<file path="src/rtl/apb_regfile_pkg.sv">
// rtl/apb_regfile_pkg.sv - shared types and address decode for the APB register bank
package apb_regfile_pkg;

    typedef enum logic [1:0] {
        ST_IDLE,
        ST_WAIT,
        ST_RESP
    } state_t;

    typedef struct packed {
        logic [7:0] idx;
        logic       err;
    } decode_t;

    // err covers misalignment and out-of-range; read-only checks need the access type
    function automatic decode_t decode_addr(input logic [63:0] addr,
                                            input int unsigned lsb,
                                            input int unsigned num_regs);
        decode_t     d;
        logic [63:0] q;
        logic [63:0] mask;
        q     = addr >> lsb;
        mask  = (64'd1 << lsb) - 64'd1;
        d.idx = q[7:0];
        d.err = ((addr & mask) != 64'd0) || (q >= 64'(num_regs));
        return d;
    endfunction

endpackage

</file>
<file path="src/rtl/apb_regfile_slave_if.sv">
// rtl/apb_regfile_slave_if.sv - APB3 bus bundle for the register bank slave
interface apb_regfile_slave_if #(
    parameter int ADDR_WIDTH = 32,
    parameter int DATA_WIDTH = 32
);
    logic                    psel;
    logic                    penable;
    logic                    pwrite;
    logic [ADDR_WIDTH-1:0]   paddr;
    logic [DATA_WIDTH-1:0]   pwdata;
    logic [DATA_WIDTH/8-1:0] pstrb;
    logic [DATA_WIDTH-1:0]   prdata;
    logic                    pready;
    logic                    pslverr;

    modport master (
        output psel, penable, pwrite, paddr, pwdata, pstrb,
        input  prdata, pready, pslverr
    );

    modport slave (
        input  psel, penable, pwrite, paddr, pwdata, pstrb,
        output prdata, pready, pslverr
    );
endinterface

</file>
<file path="src/rtl/apb_reg_bank.sv">
// rtl/apb_reg_bank.sv - register storage with per-byte strobe writes and a read mux
module apb_reg_bank #(
    parameter int DATA_WIDTH = 32,
    parameter int NUM_REGS   = 4
) (
    input  logic                           clk,
    input  logic                           rst,
    input  logic                           we,
    input  logic [7:0]                     idx,
    input  logic [DATA_WIDTH-1:0]          wdata,
    input  logic [DATA_WIDTH/8-1:0]        strb,
    output logic [DATA_WIDTH-1:0]          rdata,
    output logic [NUM_REGS*DATA_WIDTH-1:0] regs
);
    localparam int BYTES = DATA_WIDTH / 8;

    always_ff @(posedge clk or posedge rst) begin
        if (rst) begin
            regs <= '0;
        end else if (we) begin
            for (int i = 0; i < NUM_REGS; i++) begin
                for (int b = 0; b < BYTES; b++) begin
                    if (idx == 8'(i) && strb[b])
                        regs[i*DATA_WIDTH + b*8 +: 8] <= wdata[b*8 +: 8];
                end
            end
        end
    end

    always_comb begin
        rdata = '0;
        for (int i = 0; i < NUM_REGS; i++) begin
            if (idx == 8'(i))
                rdata = regs[i*DATA_WIDTH +: DATA_WIDTH];
        end
    end

endmodule

</file>
<file path="src/rtl/apb_regfile_slave.sv">
// rtl/apb_regfile_slave.sv - parametrised APB3 register bank slave with wait states and PSLVERR
module apb_regfile_slave
    import apb_regfile_pkg::*;
#(
    parameter int                DATA_WIDTH  = 32,
    parameter int                ADDR_WIDTH  = 32,
    parameter int                NUM_REGS    = 4,
    parameter int                WAIT_STATES = 0,
    parameter logic [NUM_REGS-1:0] RO_MASK   = '0
) (
    input  logic                           pclk,
    input  logic                           preset,
    apb_regfile_slave_if.slave             bus,
    output logic [NUM_REGS*DATA_WIDTH-1:0] regs_o
);
    localparam int unsigned LSB = $clog2(DATA_WIDTH / 8);

    state_t                  state, state_next;
    logic [3:0]              cnt, cnt_next;
    logic [DATA_WIDTH-1:0]   prdata_q, prdata_next, rdata;
    logic                    pready_q, pready_next;
    logic                    pslverr_q, pslverr_next;
    logic                    commit, err, bank_we;
    decode_t                 dec;
    logic [255:0]            ro_ext;

    assign ro_ext = 256'(RO_MASK);
    assign dec    = decode_addr(64'(bus.paddr), LSB, NUM_REGS);
    assign err    = dec.err || (bus.pwrite && ro_ext[dec.idx]);

    always_ff @(posedge pclk or posedge preset) begin
        if (preset) begin
            state     <= ST_IDLE;
            cnt       <= '0;
            prdata_q  <= '0;
            pready_q  <= 1'b0;
            pslverr_q <= 1'b0;
        end else begin
            state     <= state_next;
            cnt       <= cnt_next;
            prdata_q  <= prdata_next;
            pready_q  <= pready_next;
            pslverr_q <= pslverr_next;
        end
    end

    always_comb begin
        state_next = state;
        cnt_next   = cnt;
        case (state)
            ST_IDLE: begin
                if (bus.psel && !bus.penable) begin
                    state_next = ST_WAIT;
                    cnt_next   = 4'(WAIT_STATES);
                end
            end
            ST_WAIT: begin
                if (!bus.psel) begin
                    state_next = ST_IDLE;
                    cnt_next   = '0;
                end else if (bus.penable) begin
                    if (cnt != 4'd0) cnt_next   = cnt - 4'd1;
                    else             state_next = ST_RESP;
                end
            end
            ST_RESP:  state_next = ST_IDLE;
            default:  state_next = ST_IDLE;
        endcase
    end

    // PRDATA only moves on a completed read; write responses leave it untouched
    always_comb begin
        commit       = (state == ST_WAIT) && bus.psel && bus.penable && (cnt == 4'd0);
        bank_we      = commit && bus.pwrite && !err;
        pready_next  = commit;
        pslverr_next = commit && err;
        prdata_next  = prdata_q;
        if (commit && !bus.pwrite)
            prdata_next = err ? '0 : rdata;
    end

    apb_reg_bank #(
        .DATA_WIDTH (DATA_WIDTH),
        .NUM_REGS   (NUM_REGS)
    ) u_bank (
        .clk   (pclk),
        .rst   (preset),
        .we    (bank_we),
        .idx   (dec.idx),
        .wdata (bus.pwdata),
        .strb  (bus.pstrb),
        .rdata (rdata),
        .regs  (regs_o)
    );

    assign bus.prdata  = prdata_q;
    assign bus.pready  = pready_q;
    assign bus.pslverr = pslverr_q;

endmodule

</file>
<file path="src/flat_wrapper.sv">
// flat-port wrapper written by rule: the top's interface ports become plain ports
module apb_regfile_slave_flat import apb_regfile_pkg::*;
#(
    parameter int                DATA_WIDTH  = 32,
    parameter int                ADDR_WIDTH  = 32,
    parameter int                NUM_REGS    = 4,
    parameter int                WAIT_STATES = 0,
    parameter logic [NUM_REGS-1:0] RO_MASK   = '0
)
  (pclk, preset, regs_o, bus_psel, bus_penable, bus_pwrite, bus_paddr, bus_pwdata, bus_pstrb, bus_prdata, bus_pready, bus_pslverr);
  apb_regfile_slave_if #(.ADDR_WIDTH(ADDR_WIDTH), .DATA_WIDTH(DATA_WIDTH)) bus_i ();
  input  logic pclk;
  input  logic preset;
  output logic [NUM_REGS*DATA_WIDTH-1:0] regs_o;
  input wire logic [$bits(bus_i.psel)-1:0] bus_psel;
  input wire logic [$bits(bus_i.penable)-1:0] bus_penable;
  input wire logic [$bits(bus_i.pwrite)-1:0] bus_pwrite;
  input wire logic [$bits(bus_i.paddr)-1:0] bus_paddr;
  input wire logic [$bits(bus_i.pwdata)-1:0] bus_pwdata;
  input wire logic [$bits(bus_i.pstrb)-1:0] bus_pstrb;
  output wire logic [$bits(bus_i.prdata)-1:0] bus_prdata;
  output wire logic [$bits(bus_i.pready)-1:0] bus_pready;
  output wire logic [$bits(bus_i.pslverr)-1:0] bus_pslverr;
  assign bus_i.psel = bus_psel;
  assign bus_i.penable = bus_penable;
  assign bus_i.pwrite = bus_pwrite;
  assign bus_i.paddr = bus_paddr;
  assign bus_i.pwdata = bus_pwdata;
  assign bus_i.pstrb = bus_pstrb;
  assign bus_prdata = bus_i.prdata;
  assign bus_pready = bus_i.pready;
  assign bus_pslverr = bus_i.pslverr;
  apb_regfile_slave #(.DATA_WIDTH(DATA_WIDTH), .ADDR_WIDTH(ADDR_WIDTH), .NUM_REGS(NUM_REGS), .WAIT_STATES(WAIT_STATES), .RO_MASK(RO_MASK)) u_core (.pclk(pclk), .preset(preset), .bus(bus_i), .regs_o(regs_o));
endmodule
</file>
<file path="config.mk">
export PLATFORM = ihp-sg13g2
export DESIGN_NAME = apb_regfile_slave_flat
export DESIGN_NICKNAME = d
export VERILOG_FILES = /design/src/rtl/apb_regfile_pkg.sv /design/src/rtl/apb_regfile_slave_if.sv /design/src/rtl/apb_reg_bank.sv /design/src/rtl/apb_regfile_slave.sv /design/src/flat_wrapper.sv
export SDC_FILE = /design/constraint.sdc
export NUM_CORES = 1
export LEC_CHECK = 0
export ABC_AREA = 1
export ABC_CLOCK_PERIOD_IN_PS = 9200
export BUFFER_PORTS_ARGS = -buffer_cell sg13g2_buf_2
export CAP_MARGIN = 30
export CORE_MARGIN = 18
export CORE_UTILIZATION = 54
export DETAILED_ROUTE_END_ITERATION = 8
export GPL_ROUTABILITY_DRIVEN = 0
export MAX_ROUTING_LAYER = Metal4
export PLACE_DENSITY = 0.82
export SETUP_SLACK_MARGIN = 0.05
export SYNTH_ARGS = -nofsm -noshare
export SYNTH_HDL_FRONTEND = slang
export SYNTH_SLANG_ARGS = --single-unit
export TNS_END_PERCENT = 20
</file>
<file path="constraint.sdc">
create_clock -name pclk -period 9.2 [get_ports pclk]
set_clock_uncertainty 0.1 [all_clocks]
set_input_delay 0.46 -clock pclk [delete_from_list [all_inputs] [get_ports pclk]]
set_output_delay 0.46 -clock pclk [all_outputs]
set_load 0.05 [all_outputs]
</file>
* Word-level counts from Yosys, hierarchy flattened
Memories as Yosys holds them, arrays and structs flattened. Index checks and enable logic that the tools add are counted.
Word-level totals: bits in registers 168, bits in read-only memories 256, bits of input ports 73, output and inout bits 162, word-level logic and storage cells 103, memories kept 1
Memories:
- (no name shown) | depth 256, width 1, read ports 1, clocked after memory_dff 0, write ports 0, RTL line apb_regfile_slave.sv:29 | assign err = dec.err || (bus.pwrite && ro_ext[dec.idx]);
Cells by class: add/subtract/negate cells 1, $lt $le $gt $ge 2, equality and inequality tests 8, muxes and demuxes 16, reductions and logical operators 54
Operator list (number):
- 32-bit two-way mux | 5
- 64-bit nonzero test | 1
- 2-bit AND reduction | 16
- 30-bit by 3-bit >= comparator with 1-bit output (second input constant) | 1
- 1-bit logical AND | 25
- 8-bit by 2-bit == test with 1-bit output (second input constant) | 2
- 4-bit two-way mux | 4
- 8-bit by 9-bit < comparator with 1-bit output (second input constant) | 1
- 8-bit by 1-bit == test with 1-bit output (second input constant) | 1
- 8-bit logical NOT | 1
- 2-bit two-way mux | 4
- 4-bit one-hot mux with 2 select lines | 1
- 3-bit != test (second input constant) | 2
- 4-bit logical NOT | 1
- 2-bit one-hot mux with 2 select lines | 1
- 4-bit AND reduction | 1
- 4-bit nonzero test | 1
- 4-bit by 1-bit subtractor with 4-bit output (second input constant) | 1
- 1-bit logical NOT | 3
- 3-bit by 2-bit != test with 1-bit output (second input constant) | 1
- 3-bit AND reduction | 1
- 2-bit by 1-bit == test with 1-bit output (second input constant) | 1
- 2-bit logical NOT | 1
- 1-bit logical OR | 2
- 3 further kinds | 3

* Depth between registers and ports, before layout
Gate-level depths: netlist of run 1.
depth after elaboration 7, mapped depth 11, depth with buffers taken out 9

* Hierarchy
A second synthesis of run 1 with hierarchy kept.
Second synthesis, totals: cell total of the unflattened synthesis 1241, area total of the unflattened synthesis 17391.0 um^2
By module, submodules not included:
- apb_reg_bank | times used 1, cells each 962, area an instance 13149.0 um^2, seq. area each 6270.6 um^2
- apb_regfile_slave | times used 1, cells each 279, area an instance 4242.1 um^2, seq. area each 1959.6 um^2

* Worst setup path after synthesis of run 1
OpenSTA, ideal clock, no wires.
kind input port to flip-flop, start point input port bus_paddr[5], end point register u_core.u_bank.regs[32], setup time 0.118 ns, arrival 1.364 ns, data required time 8.982 ns, slack 7.618 ns, stages on the path 10, path buffers 2, cell sequence or2_1 -> nor2_2 -> nand2_2 -> nor2_2 -> nand3_1 -> nor2b_2 -> buf_8 -> buf_16 -> nand3_1 -> nand2_1
On the way: longest elaborated chain between the ends 7, elaborated cells on any way between the ends 11, those cells by class order compare: 1; eq/ne: 1; mux: 1; reduce/logical: 7; memory: 1
RTL lines:
- start, declared | RTL line flat_wrapper.sv:18 | input wire logic [$bits(bus_i.paddr)-1:0] bus_paddr;
- memory 256 x 1 bit
- 1-bit two-way mux (implied by the code) | RTL line apb_regfile_slave.sv:29
- 1-bit logical AND | RTL line apb_regfile_slave.sv:29
- 1-bit logical OR | RTL line apb_regfile_slave.sv:29
- 1-bit logical NOT | RTL line apb_regfile_slave.sv:74 | bank_we = commit && bus.pwrite && !err;
- 1-bit logical AND | RTL line apb_regfile_slave.sv:74
- 2-bit AND reduction (no line) *
- end signal, assigned by index | RTL line apb_reg_bank.sv:24 | regs[i*DATA_WIDTH + b*8 +: 8] <= wdata[b*8 +: 8];
- end, declared | RTL line apb_reg_bank.sv:13 | output logic [NUM_REGS*DATA_WIDTH-1:0] regs
Mark *: on every way between the ends. The rest lies on a longest branch, timed or not. The select of a mux whose other input is x is not followed. A chain may end at the register's enable or synchronous reset.

* Final worst setup path of run 1
start point register u_core.state[1], end point register u_core.u_bank.regs[12]
On the way: longest elaborated chain between the ends 7
RTL lines:
- start, declared | RTL line apb_regfile_slave.sv:18 | state_t state, state_next;
- start signal, assigned | RTL line apb_regfile_slave.sv:39 | state <= state_next;
- 2-bit by 1-bit == test with 1-bit output | RTL line apb_regfile_slave.sv:73 | commit = (state == ST_WAIT) && bus.psel && bus.penable && (cnt == 4'd0);
- 1-bit logical AND (3 in series) | RTL line apb_regfile_slave.sv:73
- 1-bit logical AND (2 in series) | RTL line apb_regfile_slave.sv:74
- 2-bit AND reduction (no line)
No other way between the ends.

==> impl_metrics.yaml, run 1 <==
finish:
  fin_nets: 1359
  drive_gt1_frac: 0.2322
  final_util: 0.6651
  instances_no_fill: 1292
  syn2layout_area_growth_pct: 21.02
  antenna_cells: 0
floorplanning:
  die_w_um: 204.6
  core_um2: 27940
  die_area_um2: 41870
  row_count: 44
  die_h_um: 204.6
  initial_utilization: 0.5495
  io_pins: 235
  taps: 0
cts:
  worstSkewPairLatency_ps: 370
  numCtsBuffers: 49
  cts_buffer_depth: 3
  postCtsSetupBuffers: 0
  path_clk_slew_ps: 30
  hold_buffers: 0
  cts.sinks: 168
  post_cts_resized: 0
  htreeDepth: 5
  cts_tree: "done"
  cts-root-buf: "buf_8"
place:
  dp.cells: 1235
  hpwl_um: 27800
  dp_slack_ps: 6612
  io_buffers: 234
drt:
  highest_layer: "Metal4"
  num_vias: 7631
  vias_per_cell: 5.906
  drc: 0
  finalWirelength_um: 36920
  drt_iter0_drc: 448
  wl_metal2_um: 19250
  wire_per_inst_um: 28.58
  dr_wl_metal3_um: 16660
  route.metal4.wl_um: 1009
  drtAntennaViolNets: 0
  first_pass_iters: 4
timing:
  period_needed_ps: 2311
  fanout_violations: 1
  final-setup-viol-count: 0
  tightest_slew_ps: 653.0
  tns_ps: 0
  maxSlewViolCount: 0
  fmax_mhz: 432.7
  hold_slack_ps: 183.7
  max_slew_margin: 0.7396
  finalHoldViolations: 0
  post-route-period-util: 0.2512
  final.setup.worst_slack_ps: 6889
  rsz0062_at_grt: "no"
outcome:
  violations: "fanout limit"
  outcome: "complete, but fails checks"
power_and_ir_drop:
  ir_drop_v: 0.002648
  p_clk_frac: 0.423
  power.switching_mw: 0.2758
  p_per_area_nw_per_um2: 97.08
  seqPwrFrac: 0.552
  p_leak_nw: 701.8
  internal_power_mw: 1.528
  sw_frac_of_total: 0.1529
  combPwrFrac: 0.025
worst_setup_path:
  worst_setup_path_start_kind: "register"
  cp_max_fo: 8
  worst-r2r-setup-slack_ps: 6890
  worstSetupPathType: "reg2reg"
  worst_ep_arrival_time_ps: 2460
  cp_data_required_time_ps: 9350
  endpoint_kind: "register"
synthesis:
  yosysWarnings: 1
  syn_area_um2: 15360
  seq_area_frac_synth: 0.5360
  synth_area_leaders: "dfrbpq_1 54%, nand2_1 19%, nand3_1 7.9%"
  synth.distinct_cells: 22
  yosysMostFrequentCell: "nand2_1"
  synth_top_area_frac: 0.5360
  synth_cells: 974
  syn_nets: 1047
  synth_seq_cells: 168
  ys.flop_type: "dfrbpq_1"
  synth_area_per_cell_um2: 15.77
  synth_top_area_cell: "dfrbpq_1"
  synth_commonest_cells: "396 x nand2_1, 168 x dfrbpq_1, 133 x nand3_1"
global_routing:
  grt_max_degree: 17
  grt_pass1_wl_um: 55590
  track_usage: 0.1609
  antenna_found_initial: 0
  overflow: 0
  grt_pass1_vias: 7609
min_path:
  hold_path_class: "in2reg"
job:
  cap_violations: 0
[flip-flops by register name, summed over array words and instances (netlist names)]
name                flops
u_core.u_bank.regs    128
u_core.bus.prdata      32
u_core.cnt              4
u_core.state            2
u_core.bus.pready       1
u_core.bus.pslverr      1
[through the flow]
step           cell area [um^2]  power (mW)
2_1_floorplan             15360       1.032
3_3_place_gp              17040       1.047
3_5_place_dp              17040       1.049
4_1_cts                   18580       1.804
5_1_grt                   18580       1.840
6_report                  18580       1.804
[final timing paths]
| check | start | endpoint | cells after the start |
|---|---|---|---|
| max | u_core.state[1]$_DFFE_PP0P_ | u_core.u_bank.regs[12]$_DFFE_PP0P_ | 12 |
| min | bus_pwdata[3] | u_core.u_bank.regs[3]$_DFFE_PP0P_ | 3 |
| max reg2reg | u_core.state[1]$_DFFE_PP0P_ | u_core.u_bank.regs[12]$_DFFE_PP0P_ | 12 |
| min reg2reg | u_core.cnt[3]$_DFFE_PP0P_ | u_core.cnt[3]$_DFFE_PP0P_ | 2 |
| max in group asynchronous | preset | u_core.u_bank.regs[5]$_DFFE_PP0P_ | 8 |
| min in group asynchronous | preset | u_core.u_bank.regs[118]$_DFFE_PP0P_ | 2 |
[power groups by stage]
stage	registers [mW]	logic (mW)	clock network, mW
6_report	0.996	0.0448	0.763
5_1_grt	0.996	0.0486	0.796
4_1_cts	0.996	0.0443	0.764
3_5_place_dp	1.00	0.0444	0
3_3_place_gp	1.00	0.0428	0
2_1_floorplan	1.01	0.0200	0
[cell families (layout without fill, tap and decap cells)]
group | count (synthesis) | after routing | synth area share
AOI/OAI and AO/OA | 72 | 72 | 0.04265
buffers and inverters | 85 | 403 | 0.08011
DFF | 168 | 168 | 0.5360
muxes | 1 | 1 | 0.001182
and+or+nand+nor | 648 | 648 | 0.3401
[cell usage in the layout (no fill, tap or decap), drive strengths merged]
| master | n |
|---|---|
| nand2 | 400 |
| buf | 381 |
| dfrbpq | 168 |
| nand3 | 133 |
| nor2b | 70 |
| a21oi | 66 |
| inv | 22 |
| nor2 | 22 |
| nand4 | 16 |
| nor3 | 6 |
| o21ai | 5 |
| or2 | 1 |
| a22oi | 1 |
| mux2 | 1 |
[per-layer routing]
| layer | up-vias | global-route usage |
|---|---|---|
| Metal1 | 3921 | - |
| Metal2 | 3517 | 0.2928 |
| Metal3 | 193 | 0.1834 |
| Metal4 | 0 | 0 |
| Metal5 | - | - |
[area by class of cell]
cell class | instances | area [um^2]
fillers | 1403 | 9359
flip-flops and latches | 168 | 8230
multi-input cells | 721 | 5895
repair buffers | 332 | 2834
clock buffers | 49 | 1504
inverters | 14 | 76.20
clock inverters | 8 | 43.55
[worst max-delay path, stage by stage, from the launching register on]
cell and delay, ps:
dfrbpq_1 190, inv_1 60, nand3_1 180, nor3_2 210, nand3_1 310, nor2b_2 180
buf_1 150, buf_1 130, buf_1 160, buf_1 170, buf_1 190, nand3_1 100
nand2_1 50
No activity file was read; power rests on OpenSTA's default activity.
==> inputs of run 2 (changes only) <==
--- a/config.mk
+++ b/config.mk
@@ -5,16 +5,16 @@
 export SDC_FILE = /design/constraint.sdc
 export NUM_CORES = 1
 export LEC_CHECK = 0
-export ABC_AREA = 1
-export ABC_CLOCK_PERIOD_IN_PS = 9200
+export ABC_AREA = 0
+export ABC_CLOCK_PERIOD_IN_PS = 2100
 export BUFFER_PORTS_ARGS = -buffer_cell sg13g2_buf_2
 export CAP_MARGIN = 30
 export CORE_MARGIN = 18
-export CORE_UTILIZATION = 54
+export CORE_UTILIZATION = 47
 export DETAILED_ROUTE_END_ITERATION = 8
 export GPL_ROUTABILITY_DRIVEN = 0
 export MAX_ROUTING_LAYER = Metal4
-export PLACE_DENSITY = 0.82
+export PLACE_DENSITY = 0.77
 export SETUP_SLACK_MARGIN = 0.05
 export SYNTH_ARGS = -nofsm -noshare
 export SYNTH_HDL_FRONTEND = slang
==> constraint.sdc (replaced) <==
create_clock -name pclk -period 2.1 [get_ports pclk]
set_clock_uncertainty 0.1 [all_clocks]
set_input_delay 0.105 -clock pclk [delete_from_list [all_inputs] [get_ports pclk]]
set_output_delay 0.105 -clock pclk [all_outputs]
set_load 0.05 [all_outputs]
==> impl_metrics.yaml, run 2 <==
outcome:
  outcome: "complete, but fails checks"
  violations: "fanout limit"
drt:
  drc: 0
  drtAntennaViolNets: 0
  num_vias: 5530
  vias_per_cell: 6.220
  first_pass_iters: 4
  finalWirelength_um: 31910
  drt_iter0_drc: 283
  wire_per_inst_um: 35.89
finish:
  largest_reg_flops: 128
  multi_input_area_um2: 4725
  drive_gt1_frac: 0.3397
  mostFrequentLayoutCells: "248 x buf_2, 168 x dfrbpq_1, 129 x mux2_1"
  antenna_cells: 0
  instances_no_fill: 889
  regArea_um2: 8230
  syn2layout_area_growth_pct: 32.95
  final_common_cell: "buf_2"
  fin_nets: 956
  top_register: "u_core.u_bank.regs"
  nFillCells: 1249
synthesis:
  syn_area_um2: 13530
  ys.flop_type: "dfrbpq_1"
  synth_top_area_frac: 0.6081
  syn_nets: 598
  synth_area_per_cell_um2: 25.78
  yosysMostFrequentCell: "dfrbpq_1"
  synth_cells: 525
  synth_area_leaders: "dfrbpq_1 61%, mux2_1 17%, mux4_1 9.0%"
  synth_seq_cells: 168
  synth_commonest_cells: "168 x dfrbpq_1, 129 x mux2_1, 37 x inv_1, 37 x nand3_1, 35 x o21ai_1"
  yosysWarnings: 1
  synth.distinct_cells: 23
  seq_area_frac_synth: 0.6081
  synth_top_area_cell: "dfrbpq_1"
floorplanning:
  io_pins: 235
  initial_utilization: 0.4802
  die_h_um: 205.7
  row_count: 44
  core_um2: 28180
  taps: 0
  die_w_um: 205.7
  die_area_um2: 42310
timing:
  period_needed_ps: 1955
  fanout_violations: 1
  finalHoldViolations: 0
  rsz0062_at_grt: "no"
  tns_ps: 0
  maxSlewViolCount: 0
  final-setup-viol-count: 0
  tightest_slew_ps: 382.6
  max_slew_margin: 0.8474
  fmax_mhz: 511.6
  post-route-period-util: 0.9307
place:
  hpwl_um: 24040
  io_buffers: 234
  dp.cells: 797
worst_setup_path:
  worstSetupPathType: "reg2reg"
  worst_ep_arrival_time_ps: 2100
  cp_max_fo: 8
  cp_data_required_time_ps: 2250
  endpoint_kind: "register"
  worst_setup_path_start_kind: "register"
min_path:
  hold_path_class: "in2reg"
cts:
  post_cts_resized: 0
  numCtsBuffers: 49
  cts-root-buf: "buf_8"
  cts_tree: "done"
  cts.sinks: 168
  worstSkewPairLatency_ps: 370
  htreeDepth: 5
  cts_buffer_depth: 3
  path_clk_slew_ps: 30
global_routing:
  track_usage: 0.1391
  overflow: 0
  antenna_found_initial: 0
  grt_pass1_vias: 6038
  grt_max_degree: 17
  grt_pass1_wl_um: 47710
power_and_ir_drop:
  ir_drop_v: 0.003484
  p_per_area_nw_per_um2: 479.0
  p_leak_nw: 801.2
job:
  cap_violations: 0
## run 2: cell types whose count changed after synthesis, sizes merged, moves of 10 or more
| cell | before | now |
|---|---|---|
| a21oi | 66 | 1 |
| mux4 | 0 | 32 |
| nand3 | 133 | 37 |
| nor4 | 0 | 10 |
| buf | 71 | 38 |
| mux2 | 1 | 129 |
| nor2 | 22 | 6 |
| o21ai | 5 | 35 |
| inv | 14 | 37 |
| nand2 | 400 | 4 |
| nor2b | 70 | 4 |
## run 2: per-layer routing
layer   vias to the layer above  routed length [um]  GRT usage
Metal1                     2795                   -          -
Metal2                     2618               16690     0.2436
Metal4                        0                 754   0.002734
Metal5                        -                   0          -
Metal3                      117               14460     0.1639
## run 2: layout make-up
type,count,share of cell area
clock inverter,8,0.002420
inverter,37,0.01129
timing repair buffer,345,0.1827
clock buffer,49,0.08359
multi-input combinational,282,0.2626
sequential,168,0.4574
## run 2: repair_timing
item                                   4_1_cts  5_1_grt
hold buffers                                35        0
endpoints found under the hold margin      135        0
setup buffers                                0        0
## run 2: report_power, final
| group | internal, mW | total [mW] | switching, mW |
|---|---|---|---|
| Combinational | 0.272 | 0.722 | 0.450 |
| Sequential | 4.53 | 4.59 | 0.0594 |
| Clock | 2.27 | 3.31 | 1.04 |
| Total | 7.07 | 8.62 | 1.55 |
## run 2: kinds of logic after synthesis
kind of cell	synth area share
mux	0.2630
buf+inv	0.04277
simple gates	0.05899
compound gates	0.02601
flops	0.6081
xor+xnor	0.001073
## run 2: final timing paths
check,startpoint,end,slack [ps],cells past startpoint
hold / removal,bus_paddr[3],u_core.bus.prdata[25]$_DFFE_PP0P_,10,4
min in group asynchronous,preset,u_core.u_bank.regs[92]$_DFFE_PP0P_,310,3
hold reg to reg,u_core.cnt[3]$_DFFE_PP0P_,u_core.cnt[3]$_DFFE_PP0P_,190,1
max in group asynchronous,preset,u_core.u_bank.regs[77]$_DFFE_PP0P_,890,6
setup / recovery,u_core.cnt[0]$_DFFE_PP0P_,u_core.u_bank.regs[70]$_DFFE_PP0P_,150,7
setup reg to reg,u_core.cnt[0]$_DFFE_PP0P_,u_core.u_bank.regs[70]$_DFFE_PP0P_,150,7
## run 2: worst max-delay path: stages (launching register included)
cell and delay, ps:
dfrbpq_1 230, nor4_2 200, nand4_1 230, nor4_2 350, buf_8 170, nand3_1 90, buf_1 250, mux2_1 210
## run 2: per-stage QoR
| step | util | area (um^2) | setup WS, ps | hold slack [ps] | power (mW) |
|---|---|---|---|---|---|
| global route | 0.6385 | 17990 | 55.38 | 20.87 | 8.859 |
| finish | 0.6385 | 17990 | 145.5 | 13.50 | 8.619 |
| detailed placement | 0.5633 | 15870 | 177.2 | 179.5 | 5.309 |
| CTS | 0.6385 | 17990 | 182.2 | 5.263 | 8.655 |
| floorplan | - | 13540 | 232.7 | 129.6 | 5.058 |
| global placement | 0.5633 | 15870 | 196.1 | 177.4 | 5.293 |
==> inputs of run 3 (changes only) <==
--- a/config.mk
+++ b/config.mk
@@ -10,13 +10,15 @@
 export BUFFER_PORTS_ARGS = -buffer_cell sg13g2_buf_2
 export CAP_MARGIN = 30
 export CORE_MARGIN = 18
-export CORE_UTILIZATION = 47
+export CORE_UTILIZATION = 48
 export DETAILED_ROUTE_END_ITERATION = 8
 export GPL_ROUTABILITY_DRIVEN = 0
 export MAX_ROUTING_LAYER = Metal4
-export PLACE_DENSITY = 0.77
+export PLACE_DENSITY = 0.78
+export REMOVE_ABC_BUFFERS = 1
 export SETUP_SLACK_MARGIN = 0.05
 export SYNTH_ARGS = -nofsm -noshare
 export SYNTH_HDL_FRONTEND = slang
+export SYNTH_HIERARCHICAL = 1
 export SYNTH_SLANG_ARGS = --single-unit
 export TNS_END_PERCENT = 20
==> impl_metrics.yaml, run 3 <==
drt:
  drc: 0
  drt_iter0_drc: 336
  wire_per_inst_um: 34.83
  num_vias: 5717
  first_pass_iters: 4
  vias_per_cell: 6.043
  finalWirelength_um: 32950
  drtAntennaViolNets: 0
synthesis:
  synth_xor_xnor_area_share: 0
  synth_cells: 574
  synth_top_area_frac: 0.5834
  synth_area_leaders: "dfrbpq_1 58%, mux2_1 16%, mux4_1 8.6%"
  synth_seq_cells: 168
  synth_top_area_cell: "dfrbpq_1"
  synth_area_per_cell_um2: 24.58
  yosys.area_share.simple: 0.1033
  seq_area_frac_synth: 0.5834
  synth_comb_area_leader: "multiplexers"
  ys.flop_type: "dfrbpq_1"
  yosysWarnings: 5
  synth_commonest_cells: "168 x dfrbpq_1, 128 x mux2_1, 59 x nand2_1"
  synth_compound_area_frac: 0.02752
  synth.distinct_cells: 28
  syn_area_um2: 14110
  synth_mux_area_frac: 0.2511
  yosysMostFrequentCell: "dfrbpq_1"
job:
  cap_violations: 0
finish:
  fin_nets: 1013
  largest_reg_flops: 128
  antenna_cells: 0
  top_register: "u_core/u_bank/regs"
  instances_no_fill: 946
  syn2layout_area_growth_pct: 31.78
  fin_area_um2: 18590
  drive_gt1_frac: 0.3340
  mostFrequentLayoutCells: "250 x buf_2, 168 x dfrbpq_1, 128 x mux2_1"
  final_util: 0.6396
  final_common_cell: "buf_2"
cts:
  cts-root-buf: "buf_8"
  worstSkewPairLatency_ps: 370
  cts.sinks: 168
  htreeDepth: 5
  numCtsBuffers: 49
  post_cts_resized: 0
  cts_buffer_depth: 3
  postCtsSetupBuffers: 0
  cts_tree: "done"
  path_clk_slew_ps: 30
  hold_buffers: 38
outcome:
  violations: "fanout limit"
  outcome: "complete, but fails checks"
place:
  placed_area_um2: 16420
  dp_slack_ps: 222.6
  hpwl_um: 24080
  io_buffers: 234
  dp.cells: 851
worst_setup_path:
  worst_setup_path_start_kind: "input port"
  cpPeakStageDelay_ps: 360
  cp_slowest_cell: "dlygate4sd3_1"
  crit_path_cell_trace: "dlygate4sd3_1 > buf_2 > nor4_1 > nand4_1 > or2_1 > nor4_1 > buf_1 > and2_1 > nand4_1 > buf_1 > mux2_1"
  cp_data_required_time_ps: 2250
  worst_ep_arrival_time_ps: 2000
  cp_max_fo: 8
  worstSetupPathType: "in2reg"
  endpoint_kind: "register"
timing:
  final.setup.worst_slack_ps: 244.9
  post-route-period-util: 0.8834
  finalHoldViolations: 0
  fanout_violations: 1
  rsz0062_at_grt: "no"
  fmax_mhz: 539.1
  final-setup-viol-count: 0
  maxSlewViolCount: 0
  max_slew_margin: 0.8625
  tightest_slew_ps: 344.8
  period_needed_ps: 1855
global_routing:
  antenna_found_initial: 0
  grt_pass1_wl_um: 48560
  overflow: 0
  track_usage: 0.1408
  grt_max_degree: 17
  grt_pass1_vias: 6205
power_and_ir_drop:
  p_per_area_nw_per_um2: 426.8
  p_leak_nw: 810.8
  total_power_mw: 7.934
  ir_drop_v: 0.008677
floorplanning:
  die_w_um: 207.4
  io_pins: 235
  initial_utilization: 0.4853
  die_h_um: 207.4
  row_count: 45
  die_area_um2: 43030
  core_um2: 29070
  taps: 0
min_path:
  hold_path_class: "in2async"
## run 3: cell types whose count changed after synthesis, sizes merged, moves of 3 or more
cell / before / now
nor2b: 4 / 36
inv: 37 / 4
buf: 38 / 42
nand2: 4 / 70
and4: 0 / 3
or2: 0 / 3
or4: 0 / 3
and2: 3 / 6
nand3: 37 / 0
## run 3: logic make-up (layout without fill, tap and decap cells)
group	Yosys count	after routing
multiplexers	160	160
flip-flops	168	168
AND/OR/NAND/NOR	159	159
buffers and inverters	46	418
AO/OA/AOI/OAI	41	41
## run 3: worst paths after layout
path	start	endpoint	slack (ps)	cells past startpoint
worst max-delay path	bus_paddr[9]	u_core/u_bank/regs[13]$_DFFE_PP0P_	240	11
max in group asynchronous	preset	u_core/u_bank/regs[108]$_DFFE_PP0P_	1280	5
min in group pclk	bus_paddr[3]	u_core/bus.prdata[22]$_DFFE_PP0P_	40	5
worst min register to register	u_core/bus.prdata[19]$_DFFE_PP0P_	u_core/bus.prdata[19]$_DFFE_PP0P_	180	2
worst max register to register	u_core/state[1]$_DFFE_PP0P_	u_core/u_bank/regs[13]$_DFFE_PP0P_	270	8
worst min-delay path	preset	u_core/bus.prdata[21]$_DFFE_PP0P_	40	2
## run 3: power breakdown
| group | internal, mW | switching, mW |
|---|---|---|
| Combinational | 0.154 | 0.131 |
| Sequential | 4.33 | 0.00171 |
| Clock | 2.27 | 1.04 |
| Total | 6.76 | 1.18 |
## run 3: layout make-up
| type | count | area [um^2] |
|---|---|---|
| multi-input cells | 360 | 5387 |
| clock buffers | 49 | 1504 |
| inverters | 4 | 21.77 |
| repair buffers | 357 | 3404 |
| fillers | 1351 | 10480 |
| clock inverters | 8 | 43.55 |
| flip-flops and latches | 168 | 8230 |
## run 3: worst max-delay path: cells and delay by family
kind	cells	cell delay [ps]
AND/OR/NAND/NOR	6	830
buffers and inverters	4	850
multiplexers	1	200
## run 3: per-stage QoR
stage	hold slack [ps]	setup TNS (ps)
after CTS	20.25	0
after global routing	27.88	0
after floorplan	79.09	-64240
after detailed placement	176.9	0
final	35.13	0
after global placement	171.9	0
## run 3: layer usage
metal,vias to the layer above,track usage,wire length [um]
Metal5,-,-,0
Metal4,0,0.001245,354
Metal3,60,0.1606,14130
Metal2,2675,0.2549,18460
Metal1,2982,-,-
